<file path="config.mk">
export PLATFORM = asap7
export DESIGN_NAME = channel_dispatch32
export DESIGN_NICKNAME = d
export VERILOG_FILES = /design/src/rtl/te_dispatch_pkg.sv /design/src/rtl/onehot_decode32.sv /design/src/rtl/channel_dispatch32.sv
export SDC_FILE = /design/constraint.sdc
export NUM_CORES = 1
export LEC_CHECK = 0
export BUFFER_PORTS_ARGS = -buffer_cell BUFx2_ASAP7_75t_R
export CORE_MARGIN = 1
export CORE_UTILIZATION = 57
export CORNER = TC
export CTS_CLUSTER_SIZE = 10
export DETAILED_ROUTE_END_ITERATION = 10
export PLACE_DENSITY = 0.87
export SLEW_MARGIN = 0
export SYNTH_ARGS = -nofsm -noshare
export SYNTH_HDL_FRONTEND = slang
export SYNTH_SLANG_ARGS = --single-unit
</file>
<file path="constraint.sdc">
# times in ps, capacitances in fF
create_clock -name clk -period 1570 [get_ports clk]
set_input_delay 314 -clock clk [delete_from_list [all_inputs] [get_ports clk]]
set_output_delay 314 -clock clk [all_outputs]
set_load 10 [all_outputs]
</file>
<file path="src/rtl/te_dispatch_pkg.sv">
// Shared definitions for the tracking-engine channel dispatcher:
// channel count, index width, dispatcher state encoding and a popcount helper.
package te_dispatch_pkg;

    localparam int CH_NUM = 32;
    localparam int CH_W   = 5;

    // Legacy-compatible state codes; the enum below reuses them.
    localparam logic [0:0] ST_IDLE  = 1'b0;
    localparam logic [0:0] ST_OFFER = 1'b1;

    typedef enum logic [0:0] {
        IDLE  = ST_IDLE,
        OFFER = ST_OFFER
    } disp_state_e;

    // Number of set bits in a channel mask (0..32, hence CH_W+1 bits).
    function automatic logic [CH_W:0] popcount32(input logic [CH_NUM-1:0] v);
        logic [CH_W:0] c;
        c = '0;
        for (int i = 0; i < CH_NUM; i++) begin
            c = c + {{CH_W{1'b0}}, v[i]};
        end
        return c;
    endfunction

endpackage

</file>
<file path="src/rtl/onehot_decode32.sv">
// 5-bit channel index to 32-bit one-hot mask, purely combinational.
module onehot_decode32
    import te_dispatch_pkg::*;
(
    input  logic [CH_W-1:0]   idx,
    output logic [CH_NUM-1:0] onehot
);

    // Shift a single bit into the indexed position.
    assign onehot = {{(CH_NUM-1){1'b0}}, 1'b1} << idx;

endmodule

</file>
<file path="src/rtl/channel_dispatch32.sv">
// Pending-request dispatcher for 32 tracking channels.
// Latches request pulses into a pending mask, offers one pending channel at a
// time on a valid/ready port and clears its bit on acceptance.
// Optional feature: define CHANNEL_DISPATCH_RR_EN for round-robin selection;
// without it the lowest pending channel always wins.
//
// Handshake: disp_valid/disp_channel are raised together and held unchanged
// until the edge where disp_ready is also high; that edge is the transfer.
// An offer is never withdrawn, even if its pending bit is cancelled meanwhile.
module channel_dispatch32
    import te_dispatch_pkg::*;
(
    input  logic              clk,
    input  logic              rst_b,
    input  logic [CH_NUM-1:0] req_set,
    input  logic [CH_NUM-1:0] req_clr,
    input  logic              enable,
    input  logic              disp_ready,
    output logic              disp_valid,
    output logic [CH_W-1:0]   disp_channel,
    output logic [CH_NUM-1:0] pending,
    output logic [CH_W:0]     pending_count,
    output logic              dup_set
);

    disp_state_e       state;
    logic              handshake;
    logic [CH_NUM-1:0] hs_onehot;
    logic [CH_NUM-1:0] hs_clr;
    logic [CH_NUM-1:0] pend_next;
    logic              dup_next;
    logic [CH_W-1:0]   lsb_all;
    logic [CH_W-1:0]   search_ch;

    assign disp_valid = (state == OFFER);
    assign handshake  = disp_valid & disp_ready;

    onehot_decode32 u_hs_dec (
        .idx    (disp_channel),
        .onehot (hs_onehot)
    );

    assign hs_clr = handshake ? hs_onehot : '0;

    // Set, then cancel (cancel beats set), then handshake clear unless a fresh
    // set to the same bit arrives this cycle.
    assign pend_next = ((pending | req_set) & ~req_clr) & ~(hs_clr & ~req_set);

    // A set that lands on a bit that stays pending is a duplicate request.
    assign dup_next = |(req_set & pending & ~req_clr & ~hs_clr);

    // Lowest set bit of the whole pending mask (scan high to low, last hit wins).
    always_comb begin
        lsb_all = '0;
        for (int i = CH_NUM - 1; i >= 0; i--) begin
            if (pending[i]) lsb_all = CH_W'(i);
        end
    end

`ifdef CHANNEL_DISPATCH_RR_EN
    logic [CH_W-1:0]   last_grant;
    logic [CH_NUM-1:0] lg_onehot;
    logic [CH_NUM-1:0] pend_above;
    logic [CH_W-1:0]   lsb_above;

    onehot_decode32 u_rr_dec (
        .idx    (last_grant),
        .onehot (lg_onehot)
    );

    // Only channels strictly above the last grant get first pick.
    assign pend_above = pending & ~(lg_onehot | (lg_onehot - 1'b1));

    // Lowest set bit above the pointer; wrap to the overall lowest if none.
    always_comb begin
        lsb_above = '0;
        for (int i = CH_NUM - 1; i >= 0; i--) begin
            if (pend_above[i]) lsb_above = CH_W'(i);
        end
        search_ch = (|pend_above) ? lsb_above : lsb_all;
    end

    // Pointer follows each accepted channel; reset value 31 starts at bit 0.
    always_ff @(posedge clk or negedge rst_b) begin
        if (!rst_b) begin
            last_grant <= CH_W'(CH_NUM - 1);
        end else if (handshake) begin
            last_grant <= disp_channel;
        end
    end
`else
    assign search_ch = lsb_all;
`endif

    // Offer state machine: start an offer from IDLE, hold it until accepted.
    always_ff @(posedge clk or negedge rst_b) begin
        if (!rst_b) begin
            state        <= IDLE;
            disp_channel <= '0;
        end else begin
            case (state)
                IDLE: begin
                    if (enable && (|pending)) begin
                        disp_channel <= search_ch;
                        state        <= OFFER;
                    end
                end
                OFFER: begin
                    if (disp_ready) state <= IDLE;
                end
                default: state <= IDLE;
            endcase
        end
    end

    // Pending mask, its popcount and the duplicate-request pulse.
    always_ff @(posedge clk or negedge rst_b) begin
        if (!rst_b) begin
            pending       <= '0;
            pending_count <= '0;
            dup_set       <= 1'b0;
        end else begin
            pending       <= pend_next;
            pending_count <= popcount32(pend_next);
            dup_set       <= dup_next;
        end
    end

endmodule

</file>
==> results.cfg, run 1 <==
[detailed_routing]
wl_m3_microns = 602
wl_m2_microns = 330
drt-pass1-iter-count = 4
wl_per_cell_microns = 1.989
via_per_inst = 6.860
drc = 0
drt_wl_total_mm = 1.211
ant_nets = 0
drt-initial-drc-count = 159
wl_m4_microns = 188
vias = 4178

[floorplanning]
die_w_microns = 11.17
start_util_pct = 58.90
io_pins = 113
design.core.area_sq_um = 81.31
fp-row-count = 33
die_area_sq_um = 124.7
die_h_microns = 11.17

[logic_synthesis]
ys_async_sr_fraction_pct = 100.0
synth_area_sq_um = 47.90
synth_comb_area_leader = compound AO/OA/AOI/OAI gates
synth-seq-cells = 45
yosys.area_share.simple_pct = 12.39
synth_flop_cell = DFFASRHQNx1
yosysSeqAreaShare_pct = 35.62
yosys_warnings = 1
synth_compound_area_share_pct = 26.15
synthAdderAreaFrac_pct = 11.20
syn-instance-count = 380
synth.distinct_cells = 34
postSynthAreaPerCell_sq_um = 0.1260
synthXorXnorAreaFrac_pct = 2.679

[power]
switching_power_w = 0.0001064
p_comb_share_pct = 69.9
irDropWorstVdd_mv = 1.707
p_clk_share_pct = 9.4
p_leak_nw = 36.64
p_per_area_nw_per_um2 = 3539
seqPwrFrac_pct = 20.7
switching_share_pct = 49.53
internal_power_w = 0.0001083

[critical_path]
start_kind = input pin
path_class = input pin to flip-flop
required_ps = 1611
end_kind = flip-flop
critPathArrivalTime_ps = 1061
cp_max_fo = 4

[timing]
hold_viol_final = 0
fin_ws_ps = 549.4
tns_ps = 0
max_freq_mhz = 979.8
setup_violations = 0
fin_skew_ps = 5.281
slew_viol_final = 0
period_needed_ps = 1021
relSlewSlack_pct = 38.08
period_share_pct = 65.01
tightest_slew_ps = 198.2
rsz0062_at_grt = no

[clocking]
h-tree-depth = 2
cts_buffer_depth = 2
ctsResizeCount = 0
clk_transition_reported_paths_ps = 40
cts_setup_buffers = 0
cts_buffers = 5
clk_latency_ps = 57
hold_buffers = 0
cts_root_buffer = BUFx2
cts_tree = built
clock-sinks = 45

[cells_and_area]
design_area_sq_um = 60.68
drive_above_1_share_pct = 33.70
fin_nets = 635
area_growth_pct = 26.70
antennaDiodeCount = 0

[grt]
grt_usage_pct = 12.07
grt_first_pass_wirelength_mm = 1.873
overflow = 0
grt_pass1_vias = 3992
grt_max_degree = 46

[placement]
pre_cts_slack_ps = 492.2
placed_area_sq_um = 59.84
port_buffers = 112
globalplace.congestion = 0.6367
post-dp-hpwl_mm = 1.062

[job]
maxCapViolations = 0

[run_status]
status = finished, final reports clean

[min_path]
hold_class = flip-flop to flip-flop
==> critical path, cell delays in order <==
cell      delay, ps
BUFx2            19
AND3x4           29
AND3x1           40
AOI211x1         34
AOI21x1          30
FAx1             71
FAx1             51
FAx1             78
FAx1             80
INVx1            23
FAx1             41
INVx1            19
FAx1             64
INVx1            20
FAx1             31
FAx1             38
XNOR2x2          46
XNOR2x2          28
==> routing by layer <==
layer  GRT usage [%]  share of wire, %  up-vias
M1                 -                 -     1472
M2             24.76                27     2198
M3             24.95                50      413
M4             4.188                16       95
M5             5.158               7.3        0
M6                 0                 0        0
M7                 0                 0        -
==> path summary, 6_finish.rpt <==
| path | to | from | slack (ps) | cells after the start |
|---|---|---|---|---|
| worst max register to register | pending_count[3] | disp_valid | 722 | 18 |
| min in group asynchronous | pending_count[4] | rst_b | 288 | 1 |
| worst min register to register | disp_valid | disp_valid | 69 | 1 |
| worst min-delay path | disp_valid | disp_valid | 69 | 1 |
| max in group asynchronous | pending[29] | rst_b | 1241 | 1 |
| worst max-delay path | pending_count[3] | disp_ready | 549 | 18 |
==> registers in the layout, indices dropped and copies added (netlist names) <==
register and cells:
disp_channel 5, pending_count 6, pending 32, disp_valid 1, dup_set 1
==> power by group through the flow <==
stage	logic [W]	registers, W	clock network (W)
floorplan	0.000131	0.0000440	0
global placement	0.000148	0.0000453	0
detailed placement	0.000150	0.0000455	0
CTS	0.000151	0.0000444	0.0000203
global route	0.000157	0.0000449	0.0000212
finish	0.000150	0.0000445	0.0000202
==> cells in the mapped netlist (6+ instances only) <==
library cell  number  area [sq um]
OA21x2            21         2.143
AO21x1            28         2.449
AND3x1            11        0.9623
AOI211x1           7         1.225
OA211x2            6        0.6998
AND2x2             7        0.6124
NAND2x1           15         1.312
AO33x2             7         1.021
INVx1            122         5.336
DFFASRHQNx1       45         17.06
FAx1              25         5.103
AND4x1             9        0.9185
AOI21x1           25         2.916
==> per-stage QoR <==
step	hold slack, ps	instances	util (%)	power, W
floorplan	67.78	424	-	0.0001750
global placement	71.13	601	73.59	0.0001936
detailed placement	72.34	601	73.59	0.0001956
CTS	69.63	609	74.63	0.0002153
global route	70.82	609	74.63	0.0002227
finish	69.25	609	74.63	0.0002148
==> placed cells by master, fill, tap and decap left out, drive strengths merged <==
| master | synthesis | layout |
|---|---|---|
| AND2 | 7 | 7 |
| AND3 | 15 | 15 |
| AND4 | 9 | 9 |
| AND5 | 4 | 4 |
| AO21 | 28 | 28 |
| AO22 | 2 | 2 |
| AO221 | 1 | 1 |
| AO32 | 3 | 3 |
| AO33 | 7 | 7 |
| AOI21 | 25 | 25 |
| AOI211 | 7 | 7 |
| BUF | 1 | 120 |
| DFFASRHQN | 45 | 45 |
| FA | 25 | 25 |
| INV | 126 | 126 |
| MAJ | 2 | 2 |
| NAND2 | 15 | 15 |
| NOR2 | 2 | 2 |
| OA21 | 21 | 21 |
| OA211 | 6 | 6 |
| OA33 | 4 | 4 |
| OAI21 | 5 | 5 |
| OAI22 | 1 | 1 |
| OR3 | 4 | 4 |
| OR4 | 5 | 5 |
| OR5 | 1 | 1 |
| TIEHI | 1 | 45 |
| XNOR2 | 4 | 4 |
| XOR2 | 4 | 4 |
==> cell type report <==
| class | count | area [sq um] |
|---|---|---|
| fillers | 428 | 20.63 |
| multi-input cells | 207 | 25.11 |
| flip-flops and latches | 45 | 17.06 |
| repair buffers | 112 | 8.165 |
| clock buffers | 8 | 0.8456 |
| tie cells | 45 | 1.968 |
| well taps | 66 | 1.925 |
| inverters | 126 | 5.613 |
==> cells by family after synthesis <==
| logic type | count (synthesis) |
|---|---|
| adder cells (fa/ha/maj) | 27 |
| buffers and inverters | 127 |
| AO/OA/AOI/OAI | 110 |
| AND/OR/NAND/NOR | 62 |
| XOR/XNOR | 8 |
| other | 1 |
| flip-flops | 45 |
(Power assumes the default switching activity.)
==> run 2: changes to the inputs <==
--- a/config.mk
+++ b/config.mk
@@ -7,11 +7,11 @@
 export LEC_CHECK = 0
 export BUFFER_PORTS_ARGS = -buffer_cell BUFx2_ASAP7_75t_R
 export CORE_MARGIN = 1
-export CORE_UTILIZATION = 57
+export CORE_UTILIZATION = 48
 export CORNER = TC
 export CTS_CLUSTER_SIZE = 10
 export DETAILED_ROUTE_END_ITERATION = 10
-export PLACE_DENSITY = 0.87
+export PLACE_DENSITY = 0.79
 export SLEW_MARGIN = 0
 export SYNTH_ARGS = -nofsm -noshare
 export SYNTH_HDL_FRONTEND = slang
==> constraint.sdc (replaced) <==
# times in ps, capacitances in fF
create_clock -name clk -period 875 [get_ports clk]
set_input_delay 175 -clock clk [delete_from_list [all_inputs] [get_ports clk]]
set_output_delay 175 -clock clk [all_outputs]
set_load 10 [all_outputs]
==> run 2 against run 1 <==
Effect of this change: combinational power is 96% higher; register-to-register slack got worse by 660 ps; setup slack got worse by 520 ps; cell area up 2.2%; routed wire length grew 6.3%; non-clock buffer count rose by 15; count of clock-buffer cells in the layout is 3 lower; sequential share of layout area fell by 0.61 points; via count fell by 0.31%; largest cell class unchanged.
==> results.cfg, run 2 (synthesis results as in run 1) <==
[run_status]
status = finished, final reports clean

[grt]
grt_max_degree = 46
grt_first_pass_wirelength_mm = 1.982
grt_pass1_vias = 4057
overflow = 0
grt_usage_pct = 10.73

[floorplanning]
die_w_microns = 11.99
io_pins = 113
start_util_pct = 49.59
die_area_sq_um = 143.7
die_h_microns = 11.99
design.core.area_sq_um = 96.58
fp-row-count = 36

[detailed_routing]
drc = 0
ant_nets = 0
drt-pass1-iter-count = 6
via_per_inst = 6.611
wl_per_cell_microns = 2.043
vias = 4165
wl_m2_microns = 382
drt_wl_total_mm = 1.287
wl_m3_microns = 638
drt-initial-drc-count = 107
wl_m4_microns = 178

[power]
switching_share_pct = 49.29
seqPwrFrac_pct = 19.7
p_leak_nw = 38.75
irDropWorstVdd_mv = 3.520
switching_power_w = 0.0001999
p_clk_share_pct = 7.7
internal_power_w = 0.0002056
p_per_area_nw_per_um2 = 6538
p_comb_share_pct = 72.6

[clocking]
cts_root_buffer = BUFx2
h-tree-depth = 2
cts_buffers = 5
hold_buffers = 0
clk_latency_ps = 60
cts_buffer_depth = 2
clk_transition_reported_paths_ps = 47
cts_tree = built
clock-sinks = 45

[critical_path]
reg2reg_slack_ps = 58
required_ps = 918
end_kind = flip-flop
timing.rr.end = pending_count[3]
reg2reg_from = disp_valid
critPathArrivalTime_ps = 892
r2r_cells = 22
start_kind = input pin
cp_max_fo = 4
path_class = input pin to flip-flop

[cells_and_area]
seq_area_sq_um = 17.06
antennaDiodeCount = 0
area_growth_pct = 29.53
multi_input_area_sq_um = 25.14
reg_top3 = pending x32, pending_count x6, disp_channel x5
regMostFlops = pending
drive_above_1_share_pct = 35.84
layout_commonest_cell = INVx1
fin_util_pct = 64.24
largest_register_ffs = 32
layout.cells.most_common_list = INVx1 (122), BUFx2 (117), DFFASRHQNx1 (45), TIEHIx1 (45), AO21x1 (27)
fin_nets = 650
fillers = 526

[timing]
hold_viol_final = 0
relSlewSlack_pct = 35.51
slew_viol_final = 0
fin_skew_ps = 7.057
period_share_pct = 97.11
period_needed_ps = 849.7
fin_ws_ps = 25.32
setup_violations = 0
tightest_slew_ps = 206.4
max_freq_mhz = 1177

[min_path]
hold_class = flip-flop to flip-flop
holdPathEnd = disp_channel[4]
min_from = disp_channel[4]
whs_path_depth = 1

[placement]
post-dp-hpwl_mm = 1.129
globalplace.congestion = 0.6006
port_buffers = 112
pre_cts_slack_ps = -67.96

[job]
maxCapViolations = 0
==> run 2: final cells by class <==
cell class,instances,share of cell area (%)
Inverter,126,9.048
Clock buffer,5,0.5875
Clock inverter,3,0.5170
Tie cell,45,3.173
Timing Repair Buffer,127,15.28
Tap cell,72,3.384
Multi-Input combinational cell,207,40.52
Sequential cell,45,27.50
==> run 2: worst max path at each step <==
| stage | slack, ps | startpoint | endpoint | cells after the start |
|---|---|---|---|---|
| floorplan | 9 | disp_ready | pending_count[3] | 17 |
| global placement | -41 | disp_ready | pending_count[3] | 18 |
| detailed placement | -68 | disp_ready | pending_count[3] | 18 |
| CTS | 0.3 | disp_ready | pending_count[3] | 21 |
| global route | -5 | disp_ready | pending_count[3] | 22 |
| finish | 25 | disp_ready | pending_count[3] | 22 |
==> run 2: stage by stage <==
step / instances / hold WS (ps) / instance area (sq um) / setup TNS, ps / power, W
finish: 630 / 68.63 / 62.04 / 0 / 0.0004056
detailed placement: 617 / 71.77 / 60.89 / -171.0 / 0.0003585
floorplan: 424 / 67.78 / 49.82 / 0 / 0.0003139
CTS: 625 / 69.45 / 61.57 / 0 / 0.0003886
global route: 630 / 71.71 / 62.04 / -6.608 / 0.0004201
global placement: 617 / 71.40 / 60.89 / -71.83 / 0.0003538
==> run 2: what timing repair did <==
item / 4_1_cts / 5_1_grt
gates resized for setup: 0 / 2
endpoints found under the setup margin: 1 / 2
pin swaps: 5 / 10
setup buffers: 0 / 5
==> run 2: critical path: stages <==
cell	delay (ps)
BUFx2	19
AND3x4	29
AND3x2	35
BUFx3	21
AO21x1	23
AOI21x1	16
FAx1	64
INVx1	20
FAx1	53
INVx1	18
FAx1	24
INVx1	20
FAx1	68
INVx1	24
FAx1	41
INVx1	18
FAx1	59
INVx1	19
FAx1	31
FAx1	40
XNOR2x2	45
XNOR2x2	28
==> run 2: power groups by stage <==
| stage | Combinational [W] | Sequential (W) | Clock [W] |
|---|---|---|---|
| 2_1_floorplan | 0.000235 | 0.0000789 | 0 |
| 3_3_place_gp | 0.000272 | 0.0000814 | 0 |
| 3_5_place_dp | 0.000277 | 0.0000815 | 0 |
| 4_1_cts | 0.000278 | 0.0000796 | 0.0000314 |
| 5_1_grt | 0.000307 | 0.0000804 | 0.0000328 |
| 6_report | 0.000294 | 0.0000798 | 0.0000314 |
==> run 2: routing by layer <==
layer	track usage, %	vias to the layer above	part of all wire, %
M7	0	-	0
M6	0	0	0
M5	4.770	0	6.8
M4	3.014	87	14
M3	22.36	405	50
M2	22.31	2172	30
M1	-	1501	-
